<file path="src/rtl/alu_pkg.sv">
// Shared constants for the pipelined ALU: MIPS funct opcodes and the
// bit positions of the status-flag vector carried alongside each result.
package alu_pkg;

   localparam int NB_OP = 6;

   localparam logic [NB_OP-1:0] OP_ADD  = 6'b100000;
   localparam logic [NB_OP-1:0] OP_SUB  = 6'b100010;
   localparam logic [NB_OP-1:0] OP_AND  = 6'b100100;
   localparam logic [NB_OP-1:0] OP_OR   = 6'b100101;
   localparam logic [NB_OP-1:0] OP_XOR  = 6'b100110;
   localparam logic [NB_OP-1:0] OP_NOR  = 6'b100111;
   localparam logic [NB_OP-1:0] OP_SLT  = 6'b101010;
   localparam logic [NB_OP-1:0] OP_SLTU = 6'b101011;
   localparam logic [NB_OP-1:0] OP_SLL  = 6'b000000;
   localparam logic [NB_OP-1:0] OP_SRL  = 6'b000010;
   localparam logic [NB_OP-1:0] OP_SRA  = 6'b000011;

   localparam int NB_FLAGS = 5;
   localparam int ZERO     = 0;
   localparam int NEG      = 1;
   localparam int CARRY    = 2;
   localparam int OVF      = 3;
   localparam int ILLEGAL  = 4;

endpackage

</file>
<file path="src/rtl/alu_core.sv">
// Combinational ALU datapath: result plus zero/negative/carry/overflow/illegal
// flags for one operand pair. Sits between the two pipeline registers.
module alu_core
   import alu_pkg::*;
#(
   parameter int NB_DATA   = 8,
   parameter int NB_OPCODE = 6,
   parameter int NB_SHAMT  = $clog2(NB_DATA)
)
(
   input  logic [NB_DATA-1:0]   i_a,
   input  logic [NB_DATA-1:0]   i_b,
   input  logic [NB_OPCODE-1:0] i_opcode,
   output logic [NB_DATA-1:0]   o_result,
   output logic [NB_FLAGS-1:0]  o_flags
);

   localparam int MSB = NB_DATA - 1;

   logic signed [NB_DATA-1:0] a_s;
   logic signed [NB_DATA-1:0] b_s;
   logic signed [NB_DATA:0]   a_ext;
   logic        [NB_SHAMT-1:0] sh;
   logic [NB_DATA:0]          sum;
   logic [NB_DATA:0]          dif;
   logic [NB_DATA:0]          sll_x;
   logic [NB_DATA:0]          srl_x;
   logic signed [NB_DATA:0]   sra_x;
   logic [NB_DATA-1:0]        res;
   logic                      cry;
   logic                      ovf;
   logic                      ill;

   assign a_s   = i_a;
   assign b_s   = i_b;
   assign sh    = i_b[NB_SHAMT-1:0];
   assign sum   = {1'b0, i_a} + {1'b0, i_b};
   assign dif   = {1'b0, i_a} - {1'b0, i_b};
   // One guard bit on each shift catches the last bit shifted out.
   assign sll_x = {1'b0, i_a} << sh;
   assign srl_x = {i_a, 1'b0} >> sh;
   assign a_ext = {i_a, 1'b0};
   assign sra_x = a_ext >>> sh;

   always_comb begin
      res = '0;
      cry = 1'b0;
      ovf = 1'b0;
      ill = 1'b0;
      case (i_opcode)
         NB_OPCODE'(OP_ADD): begin
            res = sum[NB_DATA-1:0];
            cry = sum[NB_DATA];
            ovf = (i_a[MSB] == i_b[MSB]) && (sum[MSB] != i_a[MSB]);
         end
         NB_OPCODE'(OP_SUB): begin
            res = dif[NB_DATA-1:0];
            cry = dif[NB_DATA];
            ovf = (i_a[MSB] != i_b[MSB]) && (dif[MSB] != i_a[MSB]);
         end
         NB_OPCODE'(OP_AND):  res = i_a & i_b;
         NB_OPCODE'(OP_OR):   res = i_a | i_b;
         NB_OPCODE'(OP_XOR):  res = i_a ^ i_b;
         NB_OPCODE'(OP_NOR):  res = ~(i_a | i_b);
         NB_OPCODE'(OP_SLT):  res = {{(NB_DATA-1){1'b0}}, (a_s < b_s)};
         NB_OPCODE'(OP_SLTU): res = {{(NB_DATA-1){1'b0}}, (i_a < i_b)};
         NB_OPCODE'(OP_SLL): begin
            res = sll_x[NB_DATA-1:0];
            cry = sll_x[NB_DATA];
         end
         NB_OPCODE'(OP_SRL): begin
            res = srl_x[NB_DATA:1];
            cry = srl_x[0];
         end
         NB_OPCODE'(OP_SRA): begin
            res = sra_x[NB_DATA:1];
            cry = sra_x[0];
         end
         default: ill = 1'b1;
      endcase
   end

   assign o_result        = res;
   assign o_flags[ZERO]    = ~ill & (res == '0);
   assign o_flags[NEG]     = ~ill & res[MSB];
   assign o_flags[CARRY]   = cry;
   assign o_flags[OVF]     = ovf;
   assign o_flags[ILLEGAL] = ill;

endmodule

</file>
<file path="src/rtl/alu_pipe.sv">
// Two-stage valid/ready wrapper around alu_core: operand register, then
// result/flag register. Full throughput, lossless backpressure.
module alu_pipe
   import alu_pkg::*;
#(
   parameter int NB_DATA   = 8,
   parameter int NB_OPCODE = 6,
   parameter int NB_SHAMT  = $clog2(NB_DATA)
)
(
   input  logic                 i_clock,
   input  logic                 i_reset_n,
   input  logic                 i_valid,
   output logic                 o_ready,
   input  logic [NB_DATA-1:0]   i_first_operator,
   input  logic [NB_DATA-1:0]   i_second_operator,
   input  logic [NB_OPCODE-1:0] i_opcode,
   output logic                 o_valid,
   input  logic                 i_ready,
   output logic [NB_DATA-1:0]   o_result,
   output logic                 o_zero,
   output logic                 o_negative,
   output logic                 o_carry,
   output logic                 o_overflow,
   output logic                 o_illegal
);

   logic                 vld_p1;
   logic                 vld_p2;
   logic                 s1_en;
   logic                 s2_en;
   logic [NB_DATA-1:0]   a_p1;
   logic [NB_DATA-1:0]   b_p1;
   logic [NB_OPCODE-1:0] op_p1;
   logic [NB_DATA-1:0]   res_c;
   logic [NB_FLAGS-1:0]  flg_c;
   logic [NB_DATA-1:0]   res_p2;
   logic [NB_FLAGS-1:0]  flg_p2;
   logic [NB_FLAGS-1:0]  flg_out;

   assign s2_en   = ~vld_p2 | i_ready;
   assign s1_en   = ~vld_p1 | s2_en;
   assign o_ready = s1_en;

   always_ff @(posedge i_clock or negedge i_reset_n) begin
      if (!i_reset_n) begin
         vld_p1 <= 1'b0;
         vld_p2 <= 1'b0;
      end else begin
         if (s1_en) vld_p1 <= i_valid;
         if (s2_en) vld_p2 <= vld_p1;
      end
   end

   // ---- stage 1: operand capture ----
   always_ff @(posedge i_clock) begin
      if (i_valid & s1_en) begin
         a_p1  <= i_first_operator;
         b_p1  <= i_second_operator;
         op_p1 <= i_opcode;
      end
   end

   alu_core #(
      .NB_DATA   (NB_DATA),
      .NB_OPCODE (NB_OPCODE),
      .NB_SHAMT  (NB_SHAMT)
   ) u_core (
      .i_a      (a_p1),
      .i_b      (b_p1),
      .i_opcode (op_p1),
      .o_result (res_c),
      .o_flags  (flg_c)
   );

   // ---- stage 2: result and flag register ----
   always_ff @(posedge i_clock) begin
      if (s2_en & vld_p1) begin
         res_p2 <= res_c;
         flg_p2 <= flg_c;
      end
   end

   // Data registers carry no reset; masking by the stage valid keeps the
   // outputs at zero whenever nothing (or nothing since reset) is held.
   assign o_valid    = vld_p2;
   assign o_result   = vld_p2 ? res_p2 : '0;
   assign flg_out    = vld_p2 ? flg_p2 : '0;
   assign o_zero     = flg_out[ZERO];
   assign o_negative = flg_out[NEG];
   assign o_carry    = flg_out[CARRY];
   assign o_overflow = flg_out[OVF];
   assign o_illegal  = flg_out[ILLEGAL];

endmodule

</file>
<file path="config.mk">
export PLATFORM = asap7
export DESIGN_NAME = alu_pipe
export DESIGN_NICKNAME = d
export VERILOG_FILES = /design/src/rtl/alu_pkg.sv /design/src/rtl/alu_core.sv /design/src/rtl/alu_pipe.sv
export SDC_FILE = /design/constraint.sdc
export NUM_CORES = 1
export LEC_CHECK = 0
export ABC_AREA = 1
export BUFFER_PORTS_ARGS = -buffer_cell BUFx2_ASAP7_75t_R
export CAP_MARGIN = 40
export CORE_MARGIN = 3
export CORE_UTILIZATION = 34
export CORNER = WC
export CTS_BUF_LIST = BUFx4_ASAP7_75t_R BUFx8_ASAP7_75t_R
export DETAILED_ROUTE_END_ITERATION = 10
export GPL_TIMING_DRIVEN = 0
export PLACE_DENSITY_LB_ADDON = 0.05
export SYNTH_ARGS = -nofsm -noshare
export SYNTH_HDL_FRONTEND = slang
export SYNTH_SLANG_ARGS = --single-unit
</file>
<file path="constraint.sdc">
# times in ps, capacitances in fF
create_clock -name i_clock -period 1475 [get_ports i_clock]
set_input_delay 147.5 -clock i_clock [delete_from_list [all_inputs] [get_ports i_clock]]
set_output_delay 147.5 -clock i_clock [all_outputs]
set_load 5 [all_outputs]
</file>
## Word level (Yosys, flattened, before mapping)

Index checks and enable logic that the tools add are counted.

- Register bits: 37
- Input port bits: 26
- Output and inout bits: 15
- Word-level logic and storage cells: 51

- Add/sub/neg operators: 2
- Magnitude comparators: 2
- Equal/unequal tests: 14
- Shift operators: 3
- Multiplexer cells: 6
- Bitwise operators: 12
- Reduce and logical (&&, ||, !) cells: 5

Operator list:

| cell | number |
|---|---|
| case mux 8 bit (11 select lines) | 1 |
| equality test 6 bit, second input constant | 8 |
| < comparator 8 bit | 2 |
| equality test 6 x 2 -> 1 bit, second input constant | 2 |
| OR reduction 11 bit | 1 |
| adder 8 x 8 -> 9 bit | 1 |
| left shift 8 x 3 -> 9 bit | 1 |
| right shift 9 x 3 -> 9 bit | 1 |
| >>> shifter 9 x 3 -> 9 bit | 1 |
| subtractor 8 x 8 -> 9 bit | 1 |
| AND 8 bit | 1 |
| zero test 8 bit | 1 |
| 2-to-1 mux 8 bit | 1 |
| inverter 8 bit | 1 |
| OR 8 bit | 1 |
| bitwise XOR 8 bit | 1 |
| zero test 6 bit | 1 |
| 2-to-1 mux 5 bit | 1 |
| case mux 1 bit (5 select lines) | 1 |
| AND 1 bit | 4 |
| != test 1 bit | 3 |
| logical AND 1 bit | 2 |
| inverter 1 bit | 2 |
| OR 1 bit | 2 |
| other kinds (3) | 3 |

## Depth between registers and ports, before layout

Gate-level depths: netlist of run 1.

- Word-level depth: 5
- Gate-level depth with buffers: 16
- Mapped depth without buffers: 15

## Hierarchy

A second synthesis of run 1 with hierarchy kept.

- Cell total of the unflattened synthesis: 582
- Area total of the unflattened synthesis: 64.837 um2

By module, submodules not included:

| module | times used | cells an instance | area each (um2) |
|---|---|---|---|
| alu_core | 1 | 368 | 37.966 |
| alu_pipe | 1 | 214 | 26.871 |

## Worst setup path after synthesis of run 1

OpenSTA, ideal clock, no wires.

- Path type: reg-to-reg
- From: register b_p1[1]
- To: register flg_p2[0]
- Arrival: 618.7 ps
- Setup slack: 846.3 ps
- Stages on the path, launching flop included: 17
- Buffers on the path: 1
- Clock period less this slack: 628.7 ps
- Cell sequence: DFFHQNx1 > INVx2 > BUFx3 > FAx1 > INVx1 > FAx1 > INVx1 > FAx1 > XNOR2x2 > OAI21x1 > NOR2x1 > NAND2x1 > NOR2x1 > NAND2x1 > NOR2x1 > NAND3x1 > OAI21x1

- Longest elaborated chain between the ends: 5

Ends and longest elaborated chain:

| what | RTL line | RTL |
|---|---|---|
| start, declared | alu_pipe.sv:33 | `logic [NB_DATA-1:0] b_p1;` |
| start signal, assigned | alu_pipe.sv:59 | `b_p1 <= i_second_operator;` |
| branches (longest 2 deep; another with subtractor 8 x 8 -> 9 bit) | n/a |  |
| case mux 8 bit (11 select lines) (*) | alu_core.sv:50 | `case (i_opcode)` |
| zero test 8 bit (*) | alu_core.sv:84 | `assign o_flags[ZERO] = ~ill & (res == '0);` |
| AND 1 bit (*) | alu_core.sv:84 |  |
| end signal, assigned | alu_pipe.sv:80 | `flg_p2 <= flg_c;` |
| end, declared | alu_pipe.sv:38 | `logic [NB_FLAGS-1:0] flg_p2;` |

Every way passes the cells marked *.
A chain may end at the register's enable or synchronous reset.

## Worst setup path in the final report of run 1

Ends and elaborated chain as after synthesis.

==> metrics.txt, run 1 <==
Max-slew headroom=0.591; Ant. Diodes=0; worst hold slack=46.5 ps; R2R setup slack=around 800 ps; most common cell after layout, fill and taps aside=NOR2x1; WL per Instance=2.21 µm; Avg Inst Size Synth=0.114 µm²; Port Buffers=40; final setup fails=0; Initial Util=0.353; sequential area share after synthesis=0.191; Max IR drop VDD=0.355 mV; WL final=1400 µm; setup TNS=0 ps; worst r2r path cells=16; worst r2r dst=flg_p2[0]; CTS Buf Count=5; die width=18.8 µm; cell area power density=~1800 mW/mm²; Bufs and invs on worst path=4; top cell type by total area after synthesis=DFFHQNx1; Top Family by Delay on Critical Path=buffers and inverters; Skew-Pair Late Insertion Delay=83 ps; Tot Pwr=0.111 mW; Fmax=1450 MHz; most frequent cells in the layout=NOR2x1 (73), NAND2x1 (59), BUFx2 (54); M3 WL post-DR=around 660 µm; Pre-Repair DR Iteration Count=3; status=finished, final reports clean; vias in the first global route=3838; Worst Setup Start Kind=flip-flop; largest family of logic cells by synthesized area=simple AND/OR/NAND/NOR gates; gr ovfl total=0; max-cap viol count=0; critical path data required time=about 1600 ps; footprint of the multi-input gates=40.0 µm²; fin. max-slew vios=0; synthesized flop and latch total=36; M4 wire length=between 100 and 150 µm; gp weighted congestion=approximately 0.56; largest net degree at the start of global routing=12; non-filler cells, final=~630; CTS tree=done; CP max stage delay=103 ps; die height=about 19 µm; Std-Cell Rows=46; clk sink count=36; Worst Tran Pin Value=131 ps; clock skew=between 5 and 6 ps; GRT Util Overall=0.0471; Yosys warning count=1; post-synthesis compound-gate area fraction=0.253; top cells by area, synth=DFFHQNx1 (18%), NOR2x1 (11%), NAND2x1 (9.2%); core area=158 µm²; Synth Cell Area=55.8 µm²; M2 WL=573 µm; Pleak=just under 700 nW; RSZ-0062 raised after global routing=no; Stages on worst setup path=16; vias per inst=6.50; Final nets=569; Reg clk slew, reported paths=35 ps; placed insts=624; r2r startpoint=b_p1[1]; final period utilization=0.469; post-CTS setup repair buffer count=0; CTS root buf=BUFx4; DRT iter0 DRCs=20; post-synthesis simple-gate area fraction=0.424; Fillers=~850; slowest CP cell=DFFHQNx1; Resize count post-CTS=0; Post-DRT Antenna Nets=0; Register Area=10.7 µm²; Worst Hold Class=in -> async; Area growth syn-to-layout=11.7%; clk buf depth=2; share of the synthesized area in the top cell type=0.178; H-tree depth=2; Final Critical Period=between 600 and 700 ps; dpl hpwl=approximately 1200 µm; cells after synthesis=around 500; DIE AREA=354 µm²; XOR/XNOR share of the synthesized area=0.0204; Residual DRC=0; crit path max fanout=11; Worst Setup End Kind=flip-flop; first-pass GRT wire length=2120 µm; CP Cell Sequence=INVx2 -> BUFx3 -> FAx1 -> INVx1 -> FAx1 -> INVx1 -> FAx1 -> XNOR2x2 -> OAI21x1 -> NOR2x1 -> NAND2x1 -> NOR2x1 -> NAND2x1 -> NOR2x1 -> NAND3x1 -> OAI21x1; Hold Fails Final Rpt=0; WS Path Type=reg -> reg; post-synth cell types=37; IO Count=41; Worst Path Arrival=771 ps; # hold bufs at CTS=0; Adder-Cell Fraction of Synth Area=0.0193; ratio of cells with drive above 1 in the final layout=0.304; routed via count=between 4000 and 5000
## layer usage
layer | track usage | part of all wire
M2 | 0.103 | 0.41
M3 | 0.0923 | 0.47
M4 | 0.0180 | 0.077
M5 | 0.0149 | 0.037
M6 | 0 | 0
M7 | 0 | 0
## power breakdown
part | switching (mW) | internal [mW]
registers | 0.00376 | 0.0282
logic | 0.0381 | 0.0237
clock network | 0.00773 | 0.00843
total | 0.0496 | 0.0603
## cells in the mapped netlist (all sizes together)
library cell	number
DFFASRHQN	2
DFFHQN	34
OA21	14
XOR2	3
AOI21	33
NOR3	3
MAJ	2
NOR2	83
OAI22	1
INV	49
AO21	45
OAI21	26
TIEHI	1
AOI22	11
XNOR2	4
OR3	5
OA211	1
FA	4
NAND3	15
OR2	1
AND2	21
AND4	4
AND3	28
NAND2	76
BUF	25
## layout make-up
type                       instances  area share
inverter                          49      0.0395
buffer                            25      0.0426
timing repair buffer              40      0.0468
multi-input combinational        380       0.641
tap                               92      0.0430
clock buffer                       8      0.0143
tie                                2     0.00140
sequential                        36       0.171
## how the worst max path moves through the flow
stage,start,endpoint
detailed placement,b_p1[1],flg_p2[0]
finish,b_p1[1],flg_p2[0]
global route,b_p1[1],flg_p2[0]
global placement,b_p1[1],flg_p2[0]
CTS,b_p1[1],flg_p2[0]
floorplan,b_p1[1],flg_p2[0]
## metrics by stage
stage | utilization | cell area [µm²] | setup WS (ps)
2_1_floorplan | - | 55.9 | 846
3_3_place_gp | 0.388 | 61.5 | 785
3_5_place_dp | 0.388 | 61.5 | 782
4_1_cts | 0.394 | 62.4 | 779
5_1_grt | 0.394 | 62.4 | 740
6_report | 0.394 | 62.4 | 783
## flip-flops by register name, summed over array words and instances, names as in the netlist
| signal | cells |
|---|---|
| res_p2 | 8 |
| vld_p1 | 1 |
| o_valid | 1 |
| b_p1 | 8 |
| op_p1 | 6 |
| a_p1 | 8 |
| flg_p2 | 4 |
## cell families after synthesis
family | after synthesis
DFF | 36
other | 1
AOI/OAI and AO/OA | 131
adders and majority gates | 6
and+or+nand+nor | 236
xor gates and xnor gates | 7
buffers and inverters | 74
No activity file was read; power rests on OpenSTA's default activity.
==> run 2: changes to the inputs <==
--- a/config.mk
+++ b/config.mk
@@ -5,7 +5,7 @@
 export SDC_FILE = /design/constraint.sdc
 export NUM_CORES = 1
 export LEC_CHECK = 0
-export ABC_AREA = 1
+export ABC_AREA = 0
 export BUFFER_PORTS_ARGS = -buffer_cell BUFx2_ASAP7_75t_R
 export CAP_MARGIN = 40
 export CORE_MARGIN = 3
==> constraint.sdc (replaced) <==
# times in ps, capacitances in fF
create_clock -name i_clock -period 661 [get_ports i_clock]
set_input_delay 66.1 -clock i_clock [delete_from_list [all_inputs] [get_ports i_clock]]
set_output_delay 66.1 -clock i_clock [all_outputs]
set_load 5 [all_outputs]
==> metrics.txt, run 2 <==
status=finished, final reports clean; Worst Tran Pin Value=112 ps; top cell type by total area after synthesis=DFFHQNx1; Seq pwr share=0.271; slowest CP cell=DFFHQNx1; CTS Buf Count=5; routed via count=approximately 4400; post-route setup slack=16.9 ps; Fmax=1550 MHz; switch share=0.399; die height=18.4 µm; H-tree depth=2; WL per Instance=2.47 µm; Clk pwr share=0.138; P_int=0.155 mW; Worst Setup Start Kind=flip-flop; WS Path Type=reg -> reg; Final nets=535; Worst Hold Class=in -> reg; die width=between 15 and 20 µm; Worst Setup End Kind=flip-flop; vias per inst=7.37; Pleak=around 650 nW; clk buf depth=2; Reg clk slew, reported paths=34 ps; Area growth syn-to-layout=14.5%; fin. max-slew vios=0; DP Worst Slack=-107 ps; sequential area share after synthesis=0.205; Yosys warning count=1; post-synth cell types=45; DIE AREA=337 µm²; Hold EP=vld_p1; final period utilization=0.974; clock skew=between 4 and 5 ps; count leader, synth=NOR2x1; Hold Fails Final Rpt=0; Synth Cell Area=52.0 µm²; R2R setup slack=17 ps; synthesized flop and latch total=36; worst r2r dst=flg_p2[3]; Psw=between 0.1 and 0.15 mW; gr ovfl total=0; most frequent cells in the layout=BUFx2 (81), NOR2x1 (44), AO21x1 (43); share of the synthesized area in the top cell type=0.191; Port Buffers=40; first-pass GRT wire length=2190 µm; WL final=1470 µm; gp weighted congestion=0.592; dpl hpwl=approximately 1200 µm; Tot Pwr=0.260 mW; CP max stage delay=93 ps; cells after synthesis=446; max-cap viol count=0; Fillers=780; Max IR drop VDD=0.948 mV; CTS tree=done; CP Cell Sequence=BUFx3 -> INVx1 -> BUFx6f -> AND2x2 -> FAx1 -> AO21x1 -> AO221x1 -> AO222x2 -> OA211x2 -> XOR2x2 -> OA211x2 -> AOI21x1; clk sink count=36; top cells by area, synth=DFFHQNx1 (19%), OA211x2 (7.6%), NOR2x1 (7.6%); Residual DRC=0; CTS root buf=BUFx4; largest registers=a_p1 (8), b_p1 (8), res_p2 (8); r2r startpoint=b_p1[0]; most common cell after layout, fill and taps aside=BUFx2; min-delay src=i_valid; Std-Cell Rows=44; Pre-Repair DR Iteration Count=4; GRT Util Overall=0.0512; Ant. Diodes=0; crit path max fanout=19; critical path data required time=between 700 and 800 ps; Final Critical Period=644 ps; Logic pwr share=0.591; core area=roughly 150 µm²; Worst Path Arrival=approximately 710 ps; asr flop ratio synth=0.0556; Initial Util=0.355; DRT iter0 DRCs=around 120; cell area power density=4360 mW/mm²; Hold Path Depth=3; Max-slew headroom=0.651; final setup fails=0; Skew-Pair Late Insertion Delay=about 85 ps; vias in the first global route=about 4000; RSZ-0062 raised after global routing=no; largest net degree at the start of global routing=20; ratio of cells with drive above 1 in the final layout=0.460; prevailing post-synth register cell=DFFHQNx1; Synth top cells by count=NOR2x1 (45), AO21x1 (43), DFFHQNx1 (34), OA211x2 (34), BUFx2 (33); Critical Path Most Common Cell=OA211x2; worst r2r path cells=12; IO Count=41; Avg Inst Size Synth=0.117 µm²; Post-DRT Antenna Nets=0; post-layout util=0.407
## run 2: cell count changes in the layout (fill, tap and decap cells not counted), sizes merged, moves of 21 or more
cell | previous run | this run
AND3 | 28 | 7
AOI21 | 33 | 11
BUF | 73 | 100
NAND2 | 76 | 24
NOR2 | 83 | 45
OA211 | 1 | 34
OAI21 | 26 | 5
## run 2: repair_timing
item	in CTS	in global routing
hold buffers	3	0
resized for setup	11	4
endpoints found under the setup margin	5	2
hold endpoints to repair	3	0
pin swaps	6	8
setup buffers	12	2
## run 2: area by class of cell
| cell class | instances | area (µm²) | share of cell area |
|---|---|---|---|
| multi-input cells | 336 | 36.4 | 0.612 |
| flip-flops and latches | 36 | 10.7 | 0.179 |
| repair buffers | 57 | 4.17 | 0.0701 |
| plain buffers | 36 | 3.28 | 0.0551 |
| well taps | 88 | 2.57 | 0.0431 |
| inverters | 31 | 1.46 | 0.0245 |
| clock buffers | 7 | 0.787 | 0.0132 |
| clock inverters | 1 | 0.0875 | 0.00147 |
| tie cells | 2 | 0.0875 | 0.00147 |
## run 2: logic make-up after synthesis
kind of cell	count (synthesis)	synth area share
adders and majority gates	12	0.0359
DFF	36	0.205
AOI/OAI and AO/OA	142	0.311
buffers and inverters	73	0.0945
xor gates and xnor gates	18	0.0558
and+or+nand+nor	164	0.296
other	1	0.000842
## run 2: critical path, delay by kind of cell (launching register included)
kind            cells  cell delay (ps)
fa+ha+maj           1               36
buf+inv             3              103
compound gates      6              306
flops               1               93
simple gates        1               41
xor+xnor            1               41
## run 2: metal layers
metal  up-vias  routed length, µm  global-route usage
M3         241                677              0.0979
M7           -                  0                   0
M5           3                 45              0.0137
M2        2396                592               0.113
M6           0                  2                   0
M1        1704                  -                   -
M4          31                149              0.0239
## run 2: power groups by stage
stage	Clock [mW]	Combinational, mW	Sequential (mW)
final	0.0358	0.154	0.0704
after detailed placement	0	0.151	0.0729
after floorplan	0	0.129	0.0716
after global placement	0	0.151	0.0728
after global routing	0.0386	0.161	0.0710
after CTS	0.0369	0.154	0.0704
## run 2: metrics by stage
step	hold slack [ps]	instances	instance area, µm²	setup TNS, ps
6_report	4.78	594	59.5	0
2_1_floorplan	37.9	447	52.4	-31.0
3_5_place_dp	59.1	575	57.9	-162
4_1_cts	1.96	594	59.5	-9.58
5_1_grt	0.675	594	59.5	0
3_3_place_gp	58.7	575	57.9	-174
## run 2: how the worst max path moves through the flow
stage                 start        end  cells past startpoint
global route        b_p1[0]  flg_p2[3]                     12
global placement    b_p1[1]  flg_p2[0]                     15
detailed placement  b_p1[1]  flg_p2[0]                     15
CTS                 b_p1[0]  flg_p2[0]                     14
finish              b_p1[0]  flg_p2[3]                     12
floorplan           b_p1[1]  flg_p2[0]                     15
==> run 3: changes to the inputs <==
--- a/config.mk
+++ b/config.mk
@@ -11,9 +11,8 @@
 export CORE_MARGIN = 3
 export CORE_UTILIZATION = 34
 export CORNER = WC
-export CTS_BUF_LIST = BUFx4_ASAP7_75t_R BUFx8_ASAP7_75t_R
 export DETAILED_ROUTE_END_ITERATION = 10
-export GPL_TIMING_DRIVEN = 0
+export GPL_TIMING_DRIVEN = 1
 export PLACE_DENSITY_LB_ADDON = 0.05
 export SYNTH_ARGS = -nofsm -noshare
 export SYNTH_HDL_FRONTEND = slang
==> metrics.txt, run 3 (same netlist as run 2, synthesis figures left out) <==
status=finished, final reports clean; Final nets=around 510; worst r2r dst=flg_p2[0]; most common cell after layout, fill and taps aside=BUFx2; Worst Path Arrival=698 ps; min-delay src=i_second_operator[3]; most frequent cells in the layout=BUFx2 (70), NOR2x1 (44), AO21x1 (43); clk buf depth=2; crit path max fanout=3; core area=146 µm²; post-CTS setup repair buffer count=0; fin. max-slew vios=0; footprint of the multi-input gates=36.4 µm²; DRT iter0 DRCs=95; Skew-Pair Late Insertion Delay=85 ps; Pre-Repair DR Iteration Count=3; Ant. Diodes=0; Reg clk slew, reported paths=36 ps; vias per inst=between 7 and 8; dpl hpwl=1110 µm; Hold Path Depth=2; Post-DRT Antenna Nets=0; non-filler cells, final=571; CTS Buf Count=5; Pleak=approximately 610 nW; Placed Instance Area=56.0 µm²; Port Buffers=40; RSZ-0062 raised after global routing=no; Worst Setup Start Kind=flip-flop; CTS tree=done; Max-slew headroom=0.444; final setup fails=0; critical path data required time=725 ps; Worst Setup End Kind=flip-flop; Worst Tran Pin Value=178 ps; Fillers=768; Tot Pwr=between 0.2 and 0.25 mW; DIE AREA=337 µm²; worst r2r path cells=12; Final Critical Period=634 ps; clk sink count=36; CTS root buf=BUFx4; H-tree depth=2; placed insts=between 500 and 600; first-pass GRT wire length=2120 µm; gr ovfl total=0; setup TNS=0 ps; Hold Fails Final Rpt=0; GRT Util Overall=0.0489; ratio of cells with drive above 1 in the final layout=0.433; IO Count=41; r2r startpoint=b_p1[0]; worst hold slack=~9.6 ps; max-cap viol count=0; vias in the first global route=3844; WL final=1400 µm; die height=between 15 and 20 µm; Residual DRC=0; Finished Cell Area=around 57 µm²; Fmax=between 1500 and 2000 MHz; Register Area=10.7 µm²; die width=approximately 18 µm; largest net degree at the start of global routing=45; WL per Instance=2.45 µm; R2R setup slack=around 27 ps; largest registers=a_p1 (8), b_p1 (8), res_p2 (8); Initial Util=0.355; clock skew=4.92 ps; gp weighted congestion=0.589; cell area power density=4360 mW/mm²; WS Path Type=reg -> reg; Std-Cell Rows=44; routed via count=4230; Hold EP=b_p1[3]; final period utilization=0.959; Area growth syn-to-layout=9.82%; Worst Hold Class=in -> reg; Max IR drop VDD=0.919 mV
==> run 3: final cells by class <==
type	instances	area share
tap	88	0.0450
inverter	31	0.0250
clock buffer	7	0.0115
clock inverter	1	0.00179
sequential	36	0.187
timing repair buffer	70	0.0904
multi-input combinational	336	0.638
tie	2	0.00153
==> run 3: worst max-delay path by stage <==
stage	from	to	slack (ps)	depth (start not counted)
2_1_floorplan	b_p1[1]	flg_p2[0]	-31	15
3_3_place_gp	b_p1[1]	flg_p2[3]	22	10
3_5_place_dp	b_p1[1]	flg_p2[3]	19	10
4_1_cts	b_p1[1]	flg_p2[3]	13	10
5_1_grt	b_p1[0]	flg_p2[0]	5	12
6_report	b_p1[0]	flg_p2[0]	27	12
==> run 3: layer usage <==
| layer | routed length [µm] | vias up | part of all wire | track usage |
|---|---|---|---|---|
| M1 | - | 1658 | - | - |
| M7 | 0 | - | 0 | 0 |
| M3 | 650 | 210 | 0.46 | 0.0932 |
| M6 | 0 | 0 | 0 | 0 |
| M2 | 583 | 2335 | 0.42 | 0.110 |
| M4 | 116 | 27 | 0.083 | 0.0196 |
| M5 | 51 | 0 | 0.036 | 0.0146 |
==> run 3: timing repair <==
| action | CTS | global route |
|---|---|---|
| hold buffers | 3 | 1 |
| hold endpoints to repair | 3 | 1 |
| gates resized for setup | 0 | 1 |
| setup endpoints to repair | 0 | 1 |
==> run 3: worst max-delay path, cell delays in order (launching register included) <==
cell	delay, ps
DFFHQNx1	100
NOR2x2	31
FAx1	38
INVx1	30
FAx1	51
INVx1	35
FAx1	67
OR5x1	53
AO33x2	45
OA21x2	36
AND4x1	48
AND4x1	42
AO32x1	36
==> run 3: power breakdown <==
group	internal, mW	switching [mW]	total [mW]
Sequential	0.0633	0.0113	0.0747
Combinational	0.0691	0.0720	0.142
Clock	0.0138	0.0187	0.0325
==> run 3: through the flow <==
stage / utilization / setup slack, ps
after floorplan: - / -31.0
after global placement: 0.383 / 21.7
after detailed placement: 0.383 / 18.5
after CTS: 0.390 / 13.3
after global routing: 0.390 / 5.23
final: 0.390 / 26.8
